File: src/rtl/cpu_pkg.sv
// Shared constants for the 8-bit RISC CPU: opcode values, controller phase
// encodings and a small opcode classification helper.
package cpu_pkg;

  localparam logic [2:0] HLT = 3'b000;
  localparam logic [2:0] SKZ = 3'b001;
  localparam logic [2:0] ADD = 3'b010;
  localparam logic [2:0] AND = 3'b011;
  localparam logic [2:0] XOR = 3'b100;
  localparam logic [2:0] LDA = 3'b101;
  localparam logic [2:0] STO = 3'b110;
  localparam logic [2:0] JMP = 3'b111;

  // Controller phases, one per clock, visited in this order and wrapping.
  typedef enum logic [2:0] {
    INST_ADDR  = 3'd0,
    INST_FETCH = 3'd1,
    INST_LOAD  = 3'd2,
    IDLE       = 3'd3,
    OP_ADDR    = 3'd4,
    OP_FETCH   = 3'd5,
    ALU_OP     = 3'd6,
    STORE      = 3'd7
  } state_t;

  // Instructions that read a memory operand and write the accumulator.
  function automatic logic is_aluop(input logic [2:0] op);
    return (op == ADD) || (op == AND) || (op == XOR) || (op == LDA);
  endfunction

endpackage

File: src/rtl/risc_controller.sv
// Sequencing controller for the 8-bit RISC CPU. An 8-phase Moore machine
// steps once per clock; control strobes are decoded combinationally from the
// current phase, qualified by the opcode (and is_zero for SKZ).
// dbg_state mirrors the current phase for observation only.
module risc_controller
  import cpu_pkg::*;
(
  input  logic       clk,
  input  logic       rst,
  input  logic [2:0] opcode,
  input  logic       is_zero,
  output logic       sel,
  output logic       rd,
  output logic       ld_ir,
  output logic       halt,
  output logic       inc_pc,
  output logic       ld_ac,
  output logic       ld_pc,
  output logic       wr,
  output logic       data_e,
  output logic [2:0] dbg_state
);

  state_t state_q;
  state_t state_d;
  logic   aluop;

  assign aluop     = is_aluop(opcode);
  assign dbg_state = state_q;

  // Phase register; an active-low reset aborts any instruction in flight.
  always_ff @(posedge clk or negedge rst) begin
    if (!rst) state_q <= INST_ADDR;
    else      state_q <= state_d;
  end

  // Unconditional advance through the eight phases, STORE wrapping to INST_ADDR.
  always_comb begin
    state_d = INST_ADDR;
    case (state_q)
      INST_ADDR:  state_d = INST_FETCH;
      INST_FETCH: state_d = INST_LOAD;
      INST_LOAD:  state_d = IDLE;
      IDLE:       state_d = OP_ADDR;
      OP_ADDR:    state_d = OP_FETCH;
      OP_FETCH:   state_d = ALU_OP;
      ALU_OP:     state_d = STORE;
      STORE:      state_d = INST_ADDR;
      default:    state_d = INST_ADDR;
    endcase
  end

  // Strobe decode: every output defaults low so only the listed ones fire.
  always_comb begin
    sel    = 1'b0;
    rd     = 1'b0;
    ld_ir  = 1'b0;
    halt   = 1'b0;
    inc_pc = 1'b0;
    ld_ac  = 1'b0;
    ld_pc  = 1'b0;
    wr     = 1'b0;
    data_e = 1'b0;
    case (state_q)
      INST_ADDR: begin
        sel = 1'b1;
      end
      INST_FETCH: begin
        sel = 1'b1;
        rd  = 1'b1;
      end
      INST_LOAD, IDLE: begin
        sel   = 1'b1;
        rd    = 1'b1;
        ld_ir = 1'b1;
      end
      OP_ADDR: begin
        inc_pc = 1'b1;
        halt   = (opcode == HLT);
      end
      OP_FETCH: begin
        rd = aluop;
      end
      ALU_OP: begin
        rd     = aluop;
        inc_pc = (opcode == SKZ) && is_zero;
        ld_pc  = (opcode == JMP);
        data_e = (opcode == STO);
      end
      STORE: begin
        rd     = aluop;
        ld_ac  = aluop;
        ld_pc  = (opcode == JMP);
        wr     = (opcode == STO);
        data_e = (opcode == STO);
      end
      default: begin
        sel = 1'b0;
      end
    endcase
  end

endmodule

File: config.mk
export PLATFORM = ihp-sg13g2
export DESIGN_NAME = risc_controller
export DESIGN_NICKNAME = d
export VERILOG_FILES = /design/src/rtl/cpu_pkg.sv /design/src/rtl/risc_controller.sv
export SDC_FILE = /design/constraint.sdc
export NUM_CORES = 1
export LEC_CHECK = 0
export ABC_CLOCK_PERIOD_IN_PS = 2000
export BUFFER_PORTS_ARGS = -buffer_cell sg13g2_buf_1
export CORE_AREA = 24 24 87 90
export CTS_BUF_LIST = sg13g2_buf_8 sg13g2_buf_16
export DETAILED_ROUTE_END_ITERATION = 7
export DIE_AREA = 0 0 111 114
export GPL_ROUTABILITY_DRIVEN = 0
export GPL_TIMING_DRIVEN = 0
export HOLD_SLACK_MARGIN = 0.05
export SYNTH_ARGS = -nofsm -noshare
export SYNTH_HDL_FRONTEND = slang
export SYNTH_SLANG_ARGS = --single-unit
File: constraint.sdc
create_clock -name clk -period 2 [get_ports clk]
set_clock_uncertainty 0.2 [all_clocks]
set_input_delay 0.6 -clock clk [delete_from_list [all_inputs] [get_ports clk]]
set_output_delay 0.6 -clock clk [all_outputs]
set_load 0.005 [all_outputs]
File: ihp-sg13g2_excerpts/config.mk
# Some lines of ihp-sg13g2/config.mk
# The design's config.mk overrides what is set with ?=.
export DONT_USE_CELLS += \
sg13g2_lgcp_1 \
sg13g2_sighold \
sg13g2_slgcp_1 \
sg13g2_dfrbp_2
export IO_PLACER_V ?= Metal2
export IO_PLACER_H ?= Metal3
export MIN_ROUTING_LAYER    ?= Metal2
export MAX_ROUTING_LAYER    ?= Metal5
File: ihp-sg13g2_excerpts/tech.lef
# Some lines of ihp-sg13g2/lef/sg13g2_tech.lef
LAYER Metal2
  TYPE ROUTING ;
  DIRECTION VERTICAL ;
  PITCH 0.48 ;
  WIDTH 0.20 ;
END Metal2
LAYER Metal3
  TYPE ROUTING ;
  DIRECTION HORIZONTAL ;
  PITCH 0.42 ;
  WIDTH 0.20 ;
END Metal3
LAYER Metal4
  TYPE ROUTING ;
  DIRECTION VERTICAL ;
  PITCH 0.48 ;
  WIDTH 0.20 ;
END Metal4
LAYER Metal5
  TYPE ROUTING ;
  DIRECTION HORIZONTAL ;
  PITCH 0.42 ;
  WIDTH 0.20 ;
END Metal5
# Some lines of ihp-sg13g2/lef/sg13g2_stdcell.lef
SITE CoreSite
  CLASS CORE ;
  SIZE 0.48 BY 3.78 ;
END CoreSite
File: ihp-sg13g2_excerpts/setRC.tcl
# Some lines of ihp-sg13g2/setRC.tcl
# kohm/um and pF/um, for estimates until the routed wires are extracted.
set_layer_rc -layer Metal2 -resistance 2.53519E-03 -capacitance 1.69121E-04
set_layer_rc -layer Metal3 -resistance 1.54329E-03 -capacitance 1.82832E-04
set_layer_rc -layer Metal4 -resistance 6.31424E-04 -capacitance 1.66454E-04
set_layer_rc -layer Metal5 -resistance 6.84051E-04 -capacitance 8.57431E-05
set_wire_rc -signal -resistance 2.07259E-03 -capacitance 1.73072E-04
set_wire_rc -clock -resistance 2.48603E-03 -capacitance 1.44812E-04
File: ihp-sg13g2_excerpts/cells.lib
/* An excerpt, not the whole library; the values are those that the flow read. It holds, for a
   selection of cell families, the type with the most instances after synthesis. It also covers part
   of the worst setup path after synthesis. Delay tables are given for some arcs of that path, cut
   to the rows and columns near its slews and loads. Everything else is left out. */
/* ihp-sg13g2/lib/sg13g2_stdcell_typ_1p20V_25C.lib */
library (sg13g2_stdcell_typ_1p20V_25C) {
  delay_model : table_lookup;
  capacitive_load_unit (1,pf);
  leakage_power_unit : "1pW";
  time_unit : "1ns";
  voltage_unit : "1V";
  nom_temperature : 25;
  nom_voltage : 1.2;
  operating_conditions (sg13g2_stdcell_typ_1p20V_25C) {
    process : 1;
    temperature : 25;
    voltage : 1.2;
  }
  lu_table_template (TIMING_DELAY_7x7ds1) {
    variable_1 : input_net_transition;
    variable_2 : total_output_net_capacitance;
  }
  cell (sg13g2_dfrbpq_1) {
    area : 48.9888;
    cell_leakage_power : 510.516;
    pin (Q) {
      direction : "output";
      function : "IQ";
      max_capacitance : 0.3;
    }
    pin (CLK) {
      direction : "input";
      capacitance : 0.00276968;
    }
    pin (D) {
      direction : "input";
      capacitance : 0.00141962;
    }
    pin (RESET_B) {
      direction : "input";
      capacitance : 0.00508666;
    }
    ff (IQ,IQN) {
      clear : "RESET_B'";
      clocked_on : "CLK";
      next_state : "D";
    }
  }
  cell (sg13g2_inv_1) {
    area : 5.4432;
    cell_leakage_power : 63.0032;
    pin (Y) {
      direction : "output";
      function : "!(A)";
      max_capacitance : 0.3;
    }
    pin (A) {
      direction : "input";
      capacitance : 0.00286745;
    }
  }
  cell (sg13g2_nor2_1) {
    area : 7.2576;
    cell_leakage_power : 82.9235;
    pin (Y) {
      direction : "output";
      function : "!(A+B)";
      max_capacitance : 0.3;
    }
    pin (A) {
      direction : "input";
      capacitance : 0.00304068;
    }
    pin (B) {
      direction : "input";
      capacitance : 0.00291906;
    }
  }
  cell (sg13g2_nor2b_1) {
    area : 9.072;
    pin (Y) {
      direction : "output";
      function : "!(A+!B_N)";
      max_capacitance : 0.3;
      timing () {
        related_pin : "B_N";
        timing_sense : positive_unate;
        timing_type : combinational;
        cell_rise (TIMING_DELAY_7x7ds1) {
          index_1 ("0.0966, 0.174, 0.3294");
          index_2 ("0.001, 0.0234");
          values ( \
            "0.105429, 0.236985", \
            "0.126989, 0.258726", \
            "0.15766, 0.290193" \
          );
        }
      }
    }
    pin (A) {
      direction : "input";
      capacitance : 0.00292348;
    }
    pin (B_N) {
      direction : "input";
      capacitance : 0.00226593;
    }
  }
  cell (sg13g2_nor4_1) {
    area : 10.8864;
    pin (Y) {
      direction : "output";
      function : "!(A+B+C+D)";
      max_capacitance : 0.3;
      timing () {
        related_pin : "B";
        timing_sense : negative_unate;
        timing_type : combinational;
        cell_rise (TIMING_DELAY_7x7ds1) {
          index_1 ("0.0186, 0.0966");
          index_2 ("0.001, 0.0234");
          values ( \
            "0.110973, 0.377816", \
            "0.136035, 0.404107" \
          );
        }
      }
    }
    pin (A) {
      direction : "input";
      capacitance : 0.00298675;
    }
    pin (B) {
      direction : "input";
      capacitance : 0.003003;
    }
    pin (C) {
      direction : "input";
      capacitance : 0.00297233;
    }
    pin (D) {
      direction : "input";
      capacitance : 0.00283259;
    }
  }
  cell (sg13g2_xor2_1) {
    area : 14.5152;
    cell_leakage_power : 184.817;
    pin (X) {
      direction : "output";
      function : "(A^B)";
      max_capacitance : 0.3;
    }
    pin (A) {
      direction : "input";
      capacitance : 0.00574527;
    }
    pin (B) {
      direction : "input";
      capacitance : 0.00513561;
    }
  }
}
=== Use of the excerpt's cells after synthesis ===
{| class="wikitable"
|+ Cells by type
! cell type !! count !! area of all instances (µm²)
|-
| nor2_1 || 5 || 36.3
|-
| inv_1 || 4 || 21.8
|-
| dfrbpq_1 || 3 || 147.0
|-
| xor2_1 || 2 || 29.0
|-
| nor4_1 || 1 || 10.9
|-
| nor2b_1 || 1 || 9.1
|-
| other types (7) || 10 || 103.4
|-
| all cells || 26 || 357.4
|}

=== Slew, load and delay along the worst setup path after synthesis ===
OpenSTA, ideal clock, no wires.

* Path type: input port to output port
* Input arrival: 0.6000 ns

{| class="wikitable"
|+ Arc by arc
! cell type !! arc !! transitions !! slew at the input (ns) !! output load (pF) !! arc delay (ns)
|-
| nor4_1 || B->Y || fall->rise || 0.0000 || 0.0023 || 0.1204
|-
| nor2b_1 || B_N->Y || rise->rise || 0.1034 || 0.0050 || 0.1308
|}

* Arrival time: 0.8512 ns
* Required time: 1.2000 ns
* Setup slack: 0.3488 ns

==> summary.md <==
| Metric | Value |
|---|---|
| Final design utilization | `0.146` |
| # diodes | `0` |
| Post-synth top area share | `0.411` |
| DP Wirelength | `1.02 mm` |
| DP Worst Slack | `135 ps` |
| Unrepaired setup endpoints after global routing | `false` |
| Die width | `111 um` |
| Pwr Total | `0.226 mW` |
| # placed instances | `43` |
| Crit-path max FO | `5` |
| Max_slew headroom | `0.941` |
| Violation count after the first detailed-routing iteration | `10` |
| Area contributors post-synth | `dfrbpq_1 (41%), nor2_1 (10%), xor2_1 (8.1%)` |
| Total internal power | `0.194 mW` |
| Synth Flop Type | `dfrbpq_1` |
| Clock slew at reported path FFs | `~20 ps` |
| Switching share of power | `0.141` |
| WL Metal3 | `a little over 800 um` |
| Sequential share of the synthesized area | `0.411` |
| Drt total wl | `1.18 mm` |
| Max Cap Viol | `0` |
| Die area | `12700 sq um` |
| CTS buffer count | `3` |
| Worst Path Class, Setup | `in -> out` |
| # hold bufs at CTS | `0` |
| Metal2 Use GR | `0.0243` |
| Most instantiated cells after synthesis | `nor2_1 (5), inv_1 (4), dfrbpq_1 (3)` |
| CTS tree | `done` |
| Count leader, synth | `nor2_1` |
| Switching pwr | `about 0.032 mW` |
| Vias per Instance | `5.26` |
| Metal4 Usage GRT | `0` |
| Reg power frac | `0.353` |
| Post_cts resized | `0` |
| FF-to-FF Start | `dbg_state[1]$_DFF_PN0_` |
| Largest net degree at the start of global routing | `8` |
| I/O Pins | `18` |
| Vias in the first global route | `250` |
| Hold slack | `113 ps` |
| Endpoints failing setup | `0` |
| Register-to-register setup slack | `1240 ps` |
| CP required | `1200 ps` |
| Clock latency on the worst-skew pair | `120 ps` |
| Synthesized cell area | `~360 sq um` |
| Yosys warning total | `1` |
| Worst slew pin tran | `roughly 150 ps` |
| Syn_area_per_cell | `13.7 sq um` |
| R2R Path End | `dbg_state[2]$_DFF_PN0_` |
| Post-CTS setup buffers | `0` |
| Drt wl/cell | `25.1 um` |
| Status | `finished, final reports clean` |
| PortBufs | `17` |
| Final instance area | `about 560 sq um` |
| Fraction of layout cells with a size suffix above 1 | `0.0851` |
| H-tree levels | `1` |
| Hold Fails Final Rpt | `0` |
| FP Rows | `16` |
| CP Launch Point | `opcode[0]` |
| Initial antenna violation count | `0` |
| Fin cells | `between 40 and 50` |
| Fill cells | `approximately 300` |
| Pre-antenna DRT Iters | `2` |
| Worst r2r path cells | `2` |
| Flops & latches, synth | `3` |
| Area growth from synthesis to layout | `55.8%` |
| Number of max-fanout violations in the final report | `0` |
| DP Area | `481 sq um` |
| Tap Cells | `0` |
| Congestion Overflow GR | `0` |
| Mapped Cells | `26` |
| P per Cell Area | `405 nW/um^2` |
| Max reg flops | `3` |
| CTS root buf | `buf_8` |
| CTS Buffer Depth | `2` |
| Remaining antenna violation count | `0` |
| Die H | `between 100 and 150 um` |
| Worst hold path class | `reg -> reg` |
| Worst vdd rail ir drop | `0.517 mV` |
| Highest clock rate | `about 540 MHz` |
| Crit path DAT | `1070 ps` |
| Wire length on Metal4 | `0 um` |
| Critical Path End | `halt` |
| Clock share of power | `0.616` |
| Final period utilization | `0.934` |
| Residual DRC | `0` |
| Clock sinks | `3` |
| Static Leak | `203 nW` |
| Library cells used by synthesis | `13` |
| Most Crowded Layer GR | `Metal3` |
| Net Count, Synth | `32` |
| Total GRT Usage | `0.0150` |
| DR vias | `247` |
| Initial core utilization | `0.0940` |
| Max Slew Vio Count | `0` |
| CP Launch Type | `input pin` |
| Final Critical Period | `1870 ps` |
| First-pass GRT wire length | `1.74 mm` |
| Setup TNS | `0 ps` |
| Post-layout nets | `54` |
| Yosys top cell by area | `dfrbpq_1` |
| Setup ws final | `131 ps` |
| WL Metal2 | `between 300 and 400 um` |
| Share of total power in combinational logic | `0.031` |
| Metal3 Resource Use GR | `0.0338` |
| Core ar. | `3800 sq um` |
| Crit. End Element | `primary output` |
per-layer routing:
layer,part of all wire,vias to the layer above
Metal1,-,128
Metal2,0.30,119
Metal3,0.70,0
Metal4,0,0
Metal5,0,-
how the worst min path moves through the flow:
stage                                start  slack, ps  depth (start not counted)                     end
global placement    dbg_state[0]$_DFF_PN0_        100                          1  dbg_state[1]$_DFF_PN0_
CTS                 dbg_state[0]$_DFF_PN0_        120                          1  dbg_state[1]$_DFF_PN0_
global route        dbg_state[0]$_DFF_PN0_        130                          1  dbg_state[1]$_DFF_PN0_
detailed placement  dbg_state[0]$_DFF_PN0_        110                          1  dbg_state[1]$_DFF_PN0_
finish              dbg_state[0]$_DFF_PN0_        110                          1  dbg_state[1]$_DFF_PN0_
floorplan           dbg_state[0]$_DFF_PN0_         90                          1  dbg_state[1]$_DFF_PN0_
layout by cell type (no fill, tap or decap):
cell	synthesis	layout
a21oi_1	2	2
and2_1	1	1
and3_1	1	1
buf_1	0	17
buf_8	0	3
dfrbpq_1	3	3
inv_1	4	5
nand2_1	2	2
nand3_1	2	2
nor2_1	5	5
nor2b_1	1	1
nor3_2	1	1
nor4_1	1	1
xnor2_1	1	1
xor2_1	2	2
layout make-up:
| class | instances | area (sq um) | share of cell area |
|---|---|---|---|
| sequential | 3 | 147 | 0.264 |
| clock buffer | 3 | 70.8 | 0.127 |
| clock inverter | 1 | 5.44 | 0.00977 |
| multi-input combinational | 19 | 189 | 0.339 |
| timing repair buffer | 17 | 123 | 0.221 |
| inverter | 4 | 21.8 | 0.0391 |
power groups by stage:
stage	clock network [mW]	logic, mW	registers (mW)
final	0.139	0.00701	0.0796
after global routing	0.146	0.00797	0.0796
after CTS	0.141	0.00703	0.0796
after detailed placement	0	0.00702	0.0800
after global placement	0	0.00657	0.0800
after floorplan	0	0.00217	0.0801
worst max-delay path: stages:
cell     delay [ps]
buf_1           100
nor4_1          150
nor2b_1         120
buf_1            90
logic make-up after synthesis:
kind of cell | after synthesis | synth area share
and+or+nand+nor | 14 | 0.355
buffers and inverters | 4 | 0.0609
xor gates and xnor gates | 3 | 0.122
DFF | 3 | 0.411
AOI/OAI and AO/OA | 2 | 0.0508
(Power assumes the default switching activity.)
